[config.mk]
export PLATFORM = asap7
export DESIGN_NAME = dmaster_st_packet_arbiter_flat
export DESIGN_NICKNAME = d
export VERILOG_FILES = /design/src/rtl/dmaster_st_packet_arbiter_pkg.sv /design/src/rtl/dmaster_st_packet_arbiter_if.sv /design/src/rtl/dmaster_st_packet_arbiter_rr_picker.sv /design/src/rtl/dmaster_st_packet_arbiter.sv /design/src/flat_wrapper.sv
export SDC_FILE = /design/constraint.sdc
export NUM_CORES = 1
export LEC_CHECK = 0
export ABC_AREA = 1
export BUFFER_PORTS_ARGS = -buffer_cell BUFx4_ASAP7_75t_R
export CAP_MARGIN = 20
export CORE_MARGIN = 1
export CORE_UTILIZATION = 44
export CORNER = TC
export CTS_CLUSTER_SIZE = 12
export DETAILED_ROUTE_END_ITERATION = 16
export PLACE_DENSITY = 0.8
export SYNTH_ARGS = -nofsm -noshare
export SYNTH_HDL_FRONTEND = slang
export SYNTH_SLANG_ARGS = --single-unit
[constraint.sdc]
# times in ps, capacitances in fF
create_clock -name clk -period 245 [get_ports clk]
set_input_delay 49 -clock clk [delete_from_list [all_inputs] [get_ports clk]]
set_output_delay 49 -clock clk [all_outputs]
set_load 2 [all_outputs]
[src/rtl/dmaster_st_packet_arbiter_pkg.sv]
// Shared types and constants for the packet-atomic stream arbiter.
package dmaster_arb_pkg;

    localparam int BYTE_W    = 8;
    localparam int ERR_CNT_W = 8;

    typedef enum logic {
        IDLE    = 1'b0,
        GRANTED = 1'b1
    } arb_state_e;

endpackage : dmaster_arb_pkg

[src/rtl/dmaster_st_packet_arbiter_if.sv]
// Bundle of the requester-side and output-side Avalon-ST signals of the arbiter.
//
// Handshake: a beat moves across a link on a rising clock edge exactly when
// valid and ready are both high in the cycle before that edge. A source holds
// its data/framing stable while valid is high and ready is low. Ready may
// depend combinationally on the other side's state but never on valid.
interface dmaster_st_packet_arbiter_if #(
    parameter int NUM_IN    = 4,
    parameter int CHANNEL_W = 8
);
    import dmaster_arb_pkg::*;

    logic [NUM_IN-1:0]        in_valid;
    logic [NUM_IN*BYTE_W-1:0] in_data;
    logic [NUM_IN-1:0]        in_startofpacket;
    logic [NUM_IN-1:0]        in_endofpacket;
    logic [NUM_IN-1:0]        in_ready;

    logic                     out_valid;
    logic [BYTE_W-1:0]        out_data;
    logic [CHANNEL_W-1:0]     out_channel;
    logic                     out_startofpacket;
    logic                     out_endofpacket;
    logic                     out_ready;

    // Environment side: drives the requesters and the downstream ready.
    modport master (
        output in_valid, in_data, in_startofpacket, in_endofpacket, out_ready,
        input  in_ready, out_valid, out_data, out_channel,
               out_startofpacket, out_endofpacket
    );

    // Arbiter side: sinks the requester streams, sources the channelised stream.
    modport slave (
        input  in_valid, in_data, in_startofpacket, in_endofpacket, out_ready,
        output in_ready, out_valid, out_data, out_channel,
               out_startofpacket, out_endofpacket
    );

endinterface : dmaster_st_packet_arbiter_if

[src/rtl/dmaster_st_packet_arbiter_rr_picker.sv]
// Combinational round-robin picker: first asserted request at or above the
// pointer, wrapping from NUM_IN-1 back to 0.
module dmaster_rr_picker #(
    parameter int NUM_IN = 4,
    parameter int PTR_W  = 2
) (
    input  logic [NUM_IN-1:0] req_i,
    input  logic [PTR_W-1:0]  ptr_i,
    output logic [PTR_W-1:0]  idx_o,
    output logic              any_o
);

    // Scan offsets from farthest to nearest so the nearest request wins last.
    always_comb begin
        idx_o = '0;
        any_o = 1'b0;
        for (int off = NUM_IN - 1; off >= 0; off--) begin
            int cand;
            cand = int'(ptr_i) + off;
            if (cand >= NUM_IN) begin
                cand = cand - NUM_IN;
            end
            if (req_i[cand]) begin
                idx_o = PTR_W'(cand);
                any_o = 1'b1;
            end
        end
    end

endmodule : dmaster_rr_picker

[src/rtl/dmaster_st_packet_arbiter.sv]
// Packet-atomic round-robin arbiter merging NUM_IN byte streams into one
// channelised stream. A requester keeps the grant from its first beat until
// its end-of-packet beat is accepted; every beat carries the requester index
// on out_channel. The output is a one-entry register.
// Optional framing checker: define DMASTER_ARB_FRAMING_CHECK_EN.
module dmaster_st_packet_arbiter
    import dmaster_arb_pkg::*;
#(
    parameter int NUM_IN    = 4,
    parameter int CHANNEL_W = 8
) (
    input  logic                    clk,
    input  logic                    reset,
    dmaster_st_packet_arbiter_if.slave bus,
    output logic                    framing_error,
    output logic [ERR_CNT_W-1:0]    framing_err_count,
    output arb_state_e              dbg_state_o
);

    localparam int PTR_W = $clog2(NUM_IN);

    if (NUM_IN < 2 || NUM_IN > 16) begin : g_bad_num_in
        $error("dmaster_st_packet_arbiter: NUM_IN must be 2..16");
    end
    if (CHANNEL_W < 5 && NUM_IN > (1 << CHANNEL_W)) begin : g_bad_channel_w
        $error("dmaster_st_packet_arbiter: CHANNEL_W too narrow for NUM_IN");
    end

    arb_state_e           state_q;
    logic [PTR_W-1:0]     grant_q;
    logic [PTR_W-1:0]     rr_ptr_q;
    logic [PTR_W-1:0]     rr_ptr_d;
    logic                 out_valid_q;
    logic [BYTE_W-1:0]    out_data_q;
    logic [CHANNEL_W-1:0] out_chan_q;
    logic                 out_sop_q;
    logic                 out_eop_q;

    logic [PTR_W-1:0]     pick_idx;
    logic                 pick_any;
    logic                 out_room;
    logic                 grant_start;
    logic                 beat_acc;
    logic [NUM_IN-1:0]    in_ready_c;
    logic [BYTE_W-1:0]    g_data;
    logic                 g_sop;
    logic                 g_eop;

    dmaster_rr_picker #(
        .NUM_IN (NUM_IN),
        .PTR_W  (PTR_W)
    ) u_picker (
        .req_i  (bus.in_valid),
        .ptr_i  (rr_ptr_q),
        .idx_o  (pick_idx),
        .any_o  (pick_any)
    );

    // The output register can take a beat when empty or being drained this cycle.
    assign out_room    = ~out_valid_q | bus.out_ready;
    assign grant_start = (state_q == IDLE) & pick_any;
    assign g_data      = bus.in_data[int'(grant_q)*BYTE_W +: BYTE_W];
    assign g_sop       = bus.in_startofpacket[grant_q];
    assign g_eop       = bus.in_endofpacket[grant_q];
    assign beat_acc    = (state_q == GRANTED) & bus.in_valid[grant_q] & out_room;

    // Only the granted requester sees ready, and only while the output can accept.
    always_comb begin
        in_ready_c = '0;
        if (state_q == GRANTED) begin
            in_ready_c[grant_q] = out_room;
        end
    end

    // Pointer moves one past the requester whose packet just finished.
    always_comb begin
        rr_ptr_d = grant_q + 1'b1;
        if (grant_q == PTR_W'(NUM_IN - 1)) begin
            rr_ptr_d = '0;
        end
    end

    // Arbitration FSM together with the one-entry output register.
    always_ff @(posedge clk or posedge reset) begin
        if (reset) begin
            state_q     <= IDLE;
            grant_q     <= '0;
            rr_ptr_q    <= '0;
            out_valid_q <= 1'b0;
            out_data_q  <= '0;
            out_chan_q  <= '0;
            out_sop_q   <= 1'b0;
            out_eop_q   <= 1'b0;
        end else begin
            case (state_q)
                IDLE: begin
                    if (pick_any) begin
                        grant_q <= pick_idx;
                        state_q <= GRANTED;
                    end
                end
                GRANTED: begin
                    if (beat_acc && g_eop) begin
                        rr_ptr_q <= rr_ptr_d;
                        state_q  <= IDLE;
                    end
                end
                default: state_q <= IDLE;
            endcase

            if (beat_acc) begin
                out_valid_q <= 1'b1;
                out_data_q  <= g_data;
                out_chan_q  <= CHANNEL_W'(grant_q);
                out_sop_q   <= g_sop;
                out_eop_q   <= g_eop;
            end else if (bus.out_ready) begin
                out_valid_q <= 1'b0;
            end
        end
    end

`ifdef DMASTER_ARB_FRAMING_CHECK_EN
    logic                 first_q;
    logic                 ferr_q;
    logic [ERR_CNT_W-1:0] fcnt_q;
    logic                 frame_bad;

    // First beat of a grant must carry SOP; later beats must not.
    assign frame_bad = beat_acc & (first_q ? ~g_sop : g_sop);

    // Track first-beat position and accumulate framing errors (count saturates).
    always_ff @(posedge clk or posedge reset) begin
        if (reset) begin
            first_q <= 1'b0;
            ferr_q  <= 1'b0;
            fcnt_q  <= '0;
        end else begin
            if (grant_start) begin
                first_q <= 1'b1;
            end else if (beat_acc) begin
                first_q <= 1'b0;
            end
            if (frame_bad) begin
                ferr_q <= 1'b1;
                if (fcnt_q != '1) begin
                    fcnt_q <= fcnt_q + 1'b1;
                end
            end
        end
    end

    assign framing_error     = ferr_q;
    assign framing_err_count = fcnt_q;
`else
    logic unused_grant_start;
    assign unused_grant_start = grant_start;
    assign framing_error      = 1'b0;
    assign framing_err_count  = '0;
`endif

    assign bus.in_ready          = in_ready_c;
    assign bus.out_valid         = out_valid_q;
    assign bus.out_data          = out_data_q;
    assign bus.out_channel       = out_chan_q;
    assign bus.out_startofpacket = out_sop_q;
    assign bus.out_endofpacket   = out_eop_q;
    assign dbg_state_o           = state_q;

endmodule : dmaster_st_packet_arbiter

[src/flat_wrapper.sv]
// flat-port wrapper written by rule: the top's interface ports become plain ports
module dmaster_st_packet_arbiter_flat import dmaster_arb_pkg::*;
#(
    parameter int NUM_IN    = 4,
    parameter int CHANNEL_W = 8
)
  (clk, reset, framing_error, framing_err_count, dbg_state_o, bus_in_valid, bus_in_data, bus_in_startofpacket, bus_in_endofpacket, bus_out_ready, bus_in_ready, bus_out_valid, bus_out_data, bus_out_channel, bus_out_startofpacket, bus_out_endofpacket);
  dmaster_st_packet_arbiter_if #(.NUM_IN(NUM_IN), .CHANNEL_W(CHANNEL_W)) bus_i ();
  input  logic clk;
  input  logic reset;
  output logic framing_error;
  output logic [ERR_CNT_W-1:0] framing_err_count;
  output arb_state_e dbg_state_o;
  input wire logic [$bits(bus_i.in_valid)-1:0] bus_in_valid;
  input wire logic [$bits(bus_i.in_data)-1:0] bus_in_data;
  input wire logic [$bits(bus_i.in_startofpacket)-1:0] bus_in_startofpacket;
  input wire logic [$bits(bus_i.in_endofpacket)-1:0] bus_in_endofpacket;
  input wire logic [$bits(bus_i.out_ready)-1:0] bus_out_ready;
  output wire logic [$bits(bus_i.in_ready)-1:0] bus_in_ready;
  output wire logic [$bits(bus_i.out_valid)-1:0] bus_out_valid;
  output wire logic [$bits(bus_i.out_data)-1:0] bus_out_data;
  output wire logic [$bits(bus_i.out_channel)-1:0] bus_out_channel;
  output wire logic [$bits(bus_i.out_startofpacket)-1:0] bus_out_startofpacket;
  output wire logic [$bits(bus_i.out_endofpacket)-1:0] bus_out_endofpacket;
  assign bus_i.in_valid = bus_in_valid;
  assign bus_i.in_data = bus_in_data;
  assign bus_i.in_startofpacket = bus_in_startofpacket;
  assign bus_i.in_endofpacket = bus_in_endofpacket;
  assign bus_i.out_ready = bus_out_ready;
  assign bus_in_ready = bus_i.in_ready;
  assign bus_out_valid = bus_i.out_valid;
  assign bus_out_data = bus_i.out_data;
  assign bus_out_channel = bus_i.out_channel;
  assign bus_out_startofpacket = bus_i.out_startofpacket;
  assign bus_out_endofpacket = bus_i.out_endofpacket;
  dmaster_st_packet_arbiter #(.NUM_IN(NUM_IN), .CHANNEL_W(CHANNEL_W)) u_core (.clk(clk), .reset(reset), .bus(bus_i), .framing_error(framing_error), .framing_err_count(framing_err_count), .dbg_state_o(dbg_state_o));
endmodule
==> impl_metrics.env, run 1 <==
export IMPL_status="finished with violations"
export IMPL_failed_checks="setup timing"
export IMPL_leakage_nw=28.7
export IMPL_finalNonFillerCells=344
export IMPL_vias=2007
export IMPL_m3_length_um=266
export IMPL_clock_path_buffers=2
export IMPL_power_mw=1.04
export IMPL_hpwl_um=437
export IMPL_ff2ff_path_depth=8
export IMPL_routed_wl_um=584
export IMPL_place_gp_congestion=0.548
export IMPL_crit_arrival_ps=304
export IMPL_netlist_area_um2=21.6
export IMPL_worst_slack_ps=-30.3
export IMPL_drc_errors=0
export IMPL_cts_root_buf="BUFx2"
export IMPL_post_place_ws_ps=-12.8
export IMPL_htreeDepth=1
export IMPL_grt_max_degree=19
export IMPL_clk_latency_ps=46
export IMPL_finalNetCount=342
export IMPL_drt_first_iter_violations=22
export IMPL_die_w_um=9.01
export IMPL_start_kind="register"
export IMPL_die_h_um=9.01
export IMPL_wire_per_inst_um=1.70
export IMPL_required_ps=274
export IMPL_nFillCells=245
export IMPL_vdd_ir_drop_max_v=0.00722
export IMPL_via_per_inst=5.83
export IMPL_final_common_cell="BUFx4"
export IMPL_hold_viol=0
export IMPL_period_needed_ps=275
export IMPL_first_pass_iters=3
export IMPL_cts_tree="built"
export IMPL_hp_start="bus_in_data[19]"
export IMPL_dp_cells=316
export IMPL_yosysSeqAreaShare_pct=31.6
export IMPL_rsz0062_at_grt="true"
export IMPL_grt_pass1_vias=1921
export IMPL_min_path_type="in2reg"
export IMPL_end_kind="register"
export IMPL_grt_overflow_total=0
export IMPL_cp_max_fo=6
export IMPL_portBuffers=64
export IMPL_area_growth_pct=65.0
export IMPL_synth_distinct_cells=24
export IMPL_critPathTopFamily="buffers and inverters"
export IMPL_rows=25
export IMPL_max_slew_margin_rel_pct=50.9
export IMPL_path_class="reg2reg"
export IMPL_drt_m2_wl_um=201
export IMPL_min_path_cells=3
export IMPL_max_cap_viol_count=0
export IMPL_drive_above_1_share_pct=51.7
export IMPL_start_util_pct=46.0
export IMPL_critical_path_max_stage_delay_ps=82
export IMPL_fin_tns_setup_ps=-439
export IMPL_slew_violations=0
export IMPL_clock_sinks=18
export IMPL_dieArea_um2=81.1
export IMPL_cp_num_buf_inv=3
export IMPL_avgSynthCellArea_um2=0.126
export IMPL_syn_inst=172
export IMPL_power_density_mw_per_mm2=29000
export IMPL_setup_violations=20
export IMPL_cts_hold_fix_buffers=0
export IMPL_whs_endpoint="u_core.bus.out_data[3]$_DFFE_PP0P_"
export IMPL_diodes=0
export IMPL_synth_seq_cells=18
export IMPL_coreArea_um2=47.0
export IMPL_hold_ws_ps=27.5
export IMPL_path_clk_slew_ps=33
export IMPL_drtAntennaViolNets=0
export IMPL_finClkSkew_ps=3.73
export IMPL_path_cells="BUFx3 -> NOR2x2 -> BUFx6f -> AOI22x1 -> AOI21x1 -> BUFx10 -> NOR2x2 -> AOI21x1"
export IMPL_wl_m4_um=65
export IMPL_timing_rr_end="u_core.bus.out_data[2]$_DFFE_PP0P_"
export IMPL_final_cell_mix="BUFx4, BUFx3, INVx1"
export IMPL_cts_buffers=3
export IMPL_fin_crit_sh_pct=112
export IMPL_slowest_stage="DFFASRHQNx1"
export IMPL_io_pin_count=80
export IMPL_max_clock_freq_mhz=3630
export IMPL_ff2ff_setup_slack_ps=-30
export IMPL_grt_total_usage_pct=8.64
export IMPL_max_slew_worst_pin_slew_ps=157
export IMPL_grt_pass1_wl_um=884
export IMPL_yosysWarnings=1
export IMPL_r2r_start="u_core.grant_q[1]$_DFFE_PP0P_"
## registers in the layout (all words and copies together), names as in the netlist
signal and flops:
u_core.bus.out_channel 2, u_core.bus.out_data 8, u_core.bus.out_endofpacket 1, u_core.bus.out_startofpacket 1, u_core.bus.out_valid 1, u_core.dbg_state_o 1, u_core.grant_q 2, u_core.rr_ptr_q 2
## power breakdown
group | internal [mW] | switching (mW)
Sequential | 0.153 | 0.0230
Clock | 0.0263 | 0.0283
Combinational | 0.400 | 0.405
Total | 0.579 | 0.456
## cells by family after synthesis
kind of cell	after synthesis	share of synthesized area (%)
buffers and inverters	52	14.7
and+or+nand+nor	40	16.7
other	2	0.405
DFF	18	31.6
xor gates and xnor gates	1	0.742
AOI/OAI and AO/OA	59	35.8
## stage by stage
step                      util (%)  cell area (um^2)
after floorplan                  -              23.0
after global placement        66.4              31.2
after detailed placement      66.4              31.2
after CTS                     72.4              34.0
after global routing          75.8              35.7
final                         75.8              35.7
## routing by layer
metal	up-vias	global-route usage, %	share of wire, %
M1	768	-	-
M6	0	0	0
M7	-	0	0
M5	0	3.87	8.7
M4	54	2.92	11
M3	134	16.3	46
M2	1051	19.4	34
## worst register-to-register path: stages (launching register included)
cell	delay, ps
DFFASRHQNx1	82
BUFx3	31
NOR2x2	13
BUFx6f	18
AOI22x1	10
AOI21x1	36
BUFx10	41
NOR2x2	15
AOI21x1	14
## layout make-up
class                           count  area (um^2)  share of cell area, %
Clock buffer                        4        0.394                   1.10
Multi-Input combinational cell    100         12.8                   35.8
Tap cell                           50         1.46                   4.09
Sequential cell                    18         6.82                   19.1
Inverter                           30         1.47                   4.13
Tie cell                           33         1.44                   4.05
Timing Repair Buffer              109         11.3                   31.7
## synthesized netlist by cell type
library cell,number,area share (%)
INVx1,23,4.7
BUFx2,19,6.4
DFFASRHQNx1,18,32
NOR2x1,18,7.3
AOI21x1,15,8.1
NAND2x1,13,5.3
OAI21x1,12,6.5
AO22x1,9,5.5
AOI221x1,9,8.5
AO21x1,6,2.4
INVx2,6,1.6
AND2x2,5,2.0
OA211x2,4,2.2
AOI22x1,3,2.0
AND3x1,2,0.81
NOR2x2,2,1.3
BUFx3,1,0.40
BUFx4f,1,0.54
BUFx6f,1,0.67
INVx4,1,0.40
OAI22x1,1,0.67
TIEHIx1,1,0.20
TIELOx1,1,0.20
XOR2x2,1,0.74
## worst max path at each step
stage,startpoint,endpoint,depth (start not counted)
2_1_floorplan,u_core.grant_q[1]$_DFFE_PP0P_,u_core.rr_ptr_q[0]$_DFFE_PP0P_,8
6_report,u_core.grant_q[1]$_DFFE_PP0P_,u_core.bus.out_data[2]$_DFFE_PP0P_,8
4_1_cts,u_core.grant_q[0]$_DFFE_PP0P_,bus_in_ready[3],4
3_3_place_gp,u_core.grant_q[1]$_DFFE_PP0P_,u_core.bus.out_startofpacket$_DFFE_PP0P_,7
5_1_grt,u_core.grant_q[1]$_DFFE_PP0P_,u_core.bus.out_data[2]$_DFFE_PP0P_,8
3_5_place_dp,u_core.grant_q[1]$_DFFE_PP0P_,u_core.bus.out_data[2]$_DFFE_PP0P_,7
## what timing repair did
action                                 CTS  global route
setup buffers                           10            13
cloned                                   3             0
setup endpoints to repair               16            22
pin swaps                                9            14
resized for setup                       31            14
endpoints found under the hold margin    0             0
Power figures use the tool's default switching activity.
==> run 2, diff against run 1 <==
- RECOVER_POWER: not set -> 100
==> run 2 against run 1 <==
The run still ends with setup timing unresolved; clock-buffer cell count did not move; worst setup slack did not move; via count did not move; sequential power barely moved; sequential share of layout area barely moved; final area barely moved; flip-flop and latch count did not move; critical path type unchanged.
==> impl_metrics.env, run 2 (synthesized netlist as in run 1, its figures left out) <==
export IMPL_status="finished with violations"
export IMPL_failed_checks="setup timing"
export IMPL_cts_tree="built"
export IMPL_crit_path_start="u_core.grant_q[1]$_DFFE_PP0P_"
export IMPL_path_class="reg2reg"
export IMPL_leakage_nw=28.7
export IMPL_clk_latency_ps=46
export IMPL_slew_violations=0
export IMPL_m3_length_um=266
export IMPL_min_path_type="in2reg"
export IMPL_cp_max_fo=6
export IMPL_drc_errors=0
export IMPL_ff2ff_path_depth=8
export IMPL_die_w_um=9.01
export IMPL_max_cap_viol_count=0
export IMPL_path_cells="BUFx3 -> NOR2x2 -> BUFx6f -> AOI22x1 -> AOI21x1 -> BUFx10 -> NOR2x2 -> AOI21x1"
export IMPL_start_kind="register"
export IMPL_p_int_mw=0.579
export IMPL_portBuffers=64
export IMPL_start_util_pct=46.0
export IMPL_drt_m2_wl_um=201
export IMPL_largest_register_ffs=8
export IMPL_hold_viol=0
export IMPL_power_density_mw_per_mm2=29000
export IMPL_die_h_um=9.01
export IMPL_area_growth_pct=65.0
export IMPL_cts_root_buf="BUFx2"
export IMPL_wire_per_inst_um=1.70
export IMPL_routed_wl_um=584
export IMPL_vdd_ir_drop_max_v=0.00722
export IMPL_first_pass_iters=3
export IMPL_coreArea_um2=47.0
export IMPL_path_clk_slew_ps=33
export IMPL_clock_path_buffers=2
export IMPL_finClkSkew_ps=3.73
export IMPL_grt_total_usage_pct=8.64
export IMPL_ff2ff_setup_slack_ps=-30
export IMPL_hpwl_um=437
export IMPL_combPwrFrac_pct=77.8
export IMPL_cts_buffers=3
export IMPL_cp_num_buf_inv=3
export IMPL_place_gp_congestion=0.548
export IMPL_fin_crit_sh_pct=112
export IMPL_worst_slack_ps=-30.3
export IMPL_drt_first_iter_violations=22
export IMPL_critPathTopFamily="buffers and inverters"
export IMPL_required_ps=274
export IMPL_timing_rr_end="u_core.bus.out_data[2]$_DFFE_PP0P_"
export IMPL_htreeDepth=1
export IMPL_drtAntennaViolNets=0
export IMPL_rows=25
export IMPL_io_pin_count=80
export IMPL_top_layer_used="M5"
export IMPL_critical_path_max_stage_delay_ps=82
export IMPL_max_clock_freq_mhz=3630
export IMPL_cts_hold_fix_buffers=0
export IMPL_dieArea_um2=81.1
export IMPL_crit_arrival_ps=304
export IMPL_slowest_stage="DFFASRHQNx1"
export IMPL_path_depth=8
export IMPL_power_share_clock_pct=5.3
export IMPL_grt_overflow_total=0
export IMPL_drive_above_1_share_pct=51.4
export IMPL_grt_pass1_wl_um=884
export IMPL_grt_max_degree=19
export IMPL_clock_sinks=18
export IMPL_pwr_share_seq_pct=17.0
export IMPL_max_slew_margin_rel_pct=50.9
export IMPL_r2r_start="u_core.grant_q[1]$_DFFE_PP0P_"
export IMPL_end_kind="register"
export IMPL_vias=2007
export IMPL_grt_pass1_vias=1921
export IMPL_nFillCells=246
export IMPL_endpoint="u_core.bus.out_data[2]$_DFFE_PP0P_"
export IMPL_p_sw_share_pct=44.0
export IMPL_final_common_cell="BUFx4"
export IMPL_diodes=0
export IMPL_max_slew_worst_pin_slew_ps=157
export IMPL_wl_m4_um=65
export IMPL_power_mw=1.03
export IMPL_via_per_inst=5.83
export IMPL_period_needed_ps=275
export IMPL_switching_power_mw=0.455
export IMPL_setup_violations=20
export IMPL_rsz0062_at_grt="true"
export IMPL_fin_tns_setup_ps=-441
export IMPL_finalNetCount=342
export IMPL_final_cell_mix="BUFx4, BUFx3, INVx1"
-- run 2: cell count changes in the layout (fill, tap and decap cells not counted) --
cell | before | now
INVx2 | 7 | 6
INVx1 | 22 | 23
-- run 2: what timing repair did --
item                                    4_1_cts  5_1_grt
pin swaps                                     9       14
cloned                                        3        0
gates resized for setup                      31       14
endpoints found under the setup margin       16       22
endpoints found under the hold margin         0        0
setup buffers                                10       13
-- run 2: cell type report --
class / count / area [um^2] / area share (%)
multi-input combinational: 100 / 12.8 / 35.8
timing repair buffer: 109 / 11.3 / 31.7
clock buffer: 4 / 0.394 / 1.10
inverter: 30 / 1.46 / 4.09
tap: 50 / 1.46 / 4.09
tie: 33 / 1.44 / 4.05
sequential: 18 / 6.82 / 19.1
-- run 2: power by group through the flow --
stage / combinational [mW] / clock, mW / sequential (mW)
finish: 0.804 / 0.0546 / 0.175
global route: 0.835 / 0.0570 / 0.178
CTS: 0.737 / 0.0542 / 0.180
detailed placement: 0.619 / 0 / 0.182
global placement: 0.615 / 0 / 0.181
floorplan: 0.440 / 0 / 0.182
-- run 2: metrics by stage --
step                      std cells  instance area (um^2)  hold slack [ps]  utilization, %  setup WS (ps)
after global routing            344                  35.6             26.8            75.8          -40.2
after CTS                       333                  34.0             27.6            72.4          -36.7
after global placement          316                  31.2             64.1            66.4          -3.46
after floorplan                 203                  23.0             58.0               -          -4.73
final                           344                  35.6             27.5            75.8          -30.3
after detailed placement        316                  31.2             64.5            66.4          -12.8
-- run 2: how the worst min path moves through the flow --
stage / end / cells after the start / startpoint / slack, ps
global placement: u_core.dbg_state_o$_DFF_PP0_ / 1 / u_core.dbg_state_o$_DFF_PP0_ / 64
floorplan: u_core.bus.out_data[1]$_DFFE_PP0P_ / 2 / bus_in_data[17] / 58
finish: u_core.bus.out_data[3]$_DFFE_PP0P_ / 3 / bus_in_data[19] / 28
global route: u_core.bus.out_data[3]$_DFFE_PP0P_ / 3 / bus_in_data[19] / 27
CTS: u_core.bus.out_data[3]$_DFFE_PP0P_ / 3 / bus_in_data[19] / 28
detailed placement: u_core.dbg_state_o$_DFF_PP0_ / 1 / u_core.dbg_state_o$_DFF_PP0_ / 64
-- run 2: routing by layer --
layer	vias to the layer above	track usage (%)
M2	1051	19.4
M4	54	2.92
M7	-	0
M6	0	0
M1	768	-
M3	134	16.3
M5	0	3.87
-- run 2: tightest hold or removal path: cells and delay by family --
| family | cells | cell delay, ps |
|---|---|---|
| AOI/OAI and AO/OA | 2 | 22 |
| buffers and inverters | 1 | 22 |
==> run 3, diff against run 2 <==
- CORE_UTILIZATION: 44 -> 30
- GPL_ROUTABILITY_DRIVEN: not set -> 0
- PLACE_DENSITY: 0.8 -> 0.59
- SKIP_CTS_REPAIR_TIMING: not set -> 1
==> run 3 against run 2 <==
The flow still finishes with violations (setup timing); highest routed layer unchanged; worst setup slack worse by 4.1 ps; final cell count up 1.5%; register-to-register slack about the same; clock skew up 0.099 ps; global-route usage down 2.8 points; non-clock buffer count down 7; die area up 36%; core utilization down 26 points; first-iteration DRC count down 18%; fmax down 1.5%.
==> impl_metrics.env, run 3 (synthesized netlist as in run 1, its figures left out) <==
export IMPL_vdd_ir_drop_max_v=0.00606
export IMPL_finalNonFillerCells=349
export IMPL_path_clk_slew_ps=33
export IMPL_first_pass_iters=2
export IMPL_period_needed_ps=279
export IMPL_die_w_um=10.5
export IMPL_coreArea_um2=70.5
export IMPL_portBuffers=64
export IMPL_drtAntennaViolNets=0
export IMPL_multi_input_area_um2=12.6
export IMPL_setup_violations=20
export IMPL_power_density_mw_per_mm2=28300
export IMPL_via_per_inst=5.38
export IMPL_dieArea_um2=110
export IMPL_largest_register_ffs=8
export IMPL_end_kind="primary output"
export IMPL_grt_max_degree=24
export IMPL_clock_sinks=18
export IMPL_max_clock_freq_mhz=3580
export IMPL_nFillCells=398
export IMPL_drt_first_iter_violations=18
export IMPL_final_cell_mix="BUFx4, BUFx3, INVx1"
export IMPL_grt_pass1_vias=1803
export IMPL_post_place_ws_ps=-6.31
export IMPL_finalNetCount=335
export IMPL_cts_tree="built"
export IMPL_diodes=0
export IMPL_dp_cells=331
export IMPL_htreeDepth=1
export IMPL_final_common_cell="BUFx4"
export IMPL_hold_viol=0
export IMPL_wl_m4_um=43
export IMPL_wire_per_inst_um=1.57
export IMPL_grt_overflow_total=0
export IMPL_leakage_nw=27.4
export IMPL_hpwl_um=461
export IMPL_crit_arrival_ps=230
export IMPL_slew_violations=0
export IMPL_die_h_um=10.5
export IMPL_status="finished with violations"
export IMPL_failed_checks="setup timing"
export IMPL_finClkSkew_ps=3.83
export IMPL_regArea_um2=6.82
export IMPL_path_class="reg2out"
export IMPL_required_ps=196
export IMPL_grt_pass1_wl_um=836
export IMPL_max_slew_margin_rel_pct=51.7
export IMPL_fin_crit_sh_pct=114
export IMPL_cts_buffers=3
export IMPL_top_layer_used="M5"
export IMPL_drc_errors=0
export IMPL_drive_above_1_share_pct=50.2
export IMPL_cts_root_buf="BUFx2"
export IMPL_io_pin_count=80
export IMPL_start_kind="register"
export IMPL_min_path_type="in2reg"
export IMPL_max_cap_viol_count=0
export IMPL_worst_slack_ps=-34.4
export IMPL_start_util_pct=30.6
export IMPL_drt_m2_wl_um=190
export IMPL_area_growth_pct=62.5
export IMPL_m3_length_um=251
export IMPL_grt_total_usage_pct=5.89
export IMPL_clock_path_buffers=2
export IMPL_clk_latency_ps=46
export IMPL_max_slew_worst_pin_slew_ps=155
export IMPL_rows=31
export IMPL_rsz0062_at_grt="true"
export IMPL_vias=1877
export IMPL_cp_max_fo=4
export IMPL_routed_wl_um=547
run 3: cell types whose count changed in the layout (fill, tap and decap cells not counted), sizes merged:
| cell | change |
|---|---|
| BUF | -7 |
run 3: area by class of cell:
class | instances | share of cell area [%]
timing repair buffer | 102 | 30.1
clock buffer | 4 | 1.12
tap | 62 | 5.15
multi-input combinational | 100 | 35.9
tie | 33 | 4.11
inverter | 30 | 4.19
sequential | 18 | 19.4
run 3: final timing paths:
check / cells past startpoint / slack [ps] / start / end
min reg2reg: 1 / 65 / u_core.dbg_state_o$_DFF_PP0_ / u_core.dbg_state_o$_DFF_PP0_
max reg2reg: 8 / -30 / u_core.grant_q[0]$_DFFE_PP0P_ / u_core.bus.out_data[4]$_DFFE_PP0P_
min in group asynchronous: 2 / 41 / reset / u_core.rr_ptr_q[0]$_DFFE_PP0P_
min: 3 / 26 / bus_in_data[22] / u_core.bus.out_data[6]$_DFFE_PP0P_
max: 4 / -34 / u_core.grant_q[1]$_DFFE_PP0P_ / bus_in_ready[3]
max in group asynchronous: 2 / 174 / reset / u_core.bus.out_data[5]$_DFFE_PP0P_
run 3: worst max-delay path: stages, from the launching register on:
cell,delay [ps]
DFFASRHQNx1,78
NOR2x1,27
BUFx3,24
OA211x2,36
BUFx6f,19
run 3: power by group:
group,internal [mW],switching (mW),leakage [nW]
Clock,0.0263,0.0283,0.443
Sequential,0.153,0.0272,3.21
Combinational,0.370,0.388,23.7
run 3: stage by stage:
stage	area [um^2]	setup TNS, ps	power [mW]	hold slack (ps)	util (%)
after floorplan	23.0	-38.9	0.622	58.0	-
after global placement	31.8	-7.66	0.808	63.4	45.2
after detailed placement	31.8	-51.9	0.812	62.9	45.2
after CTS	32.2	-236	0.866	26.5	45.7
after global routing	35.1	-679	1.04	25.3	49.8
final	35.1	-524	0.993	26.2	49.8
run 3: routing by layer:
metal,track usage (%),up-vias
M1,-,754
M2,11.7,956
M3,11.2,108
M4,2.42,59
M5,3.79,0
M6,0,0
M7,0,-
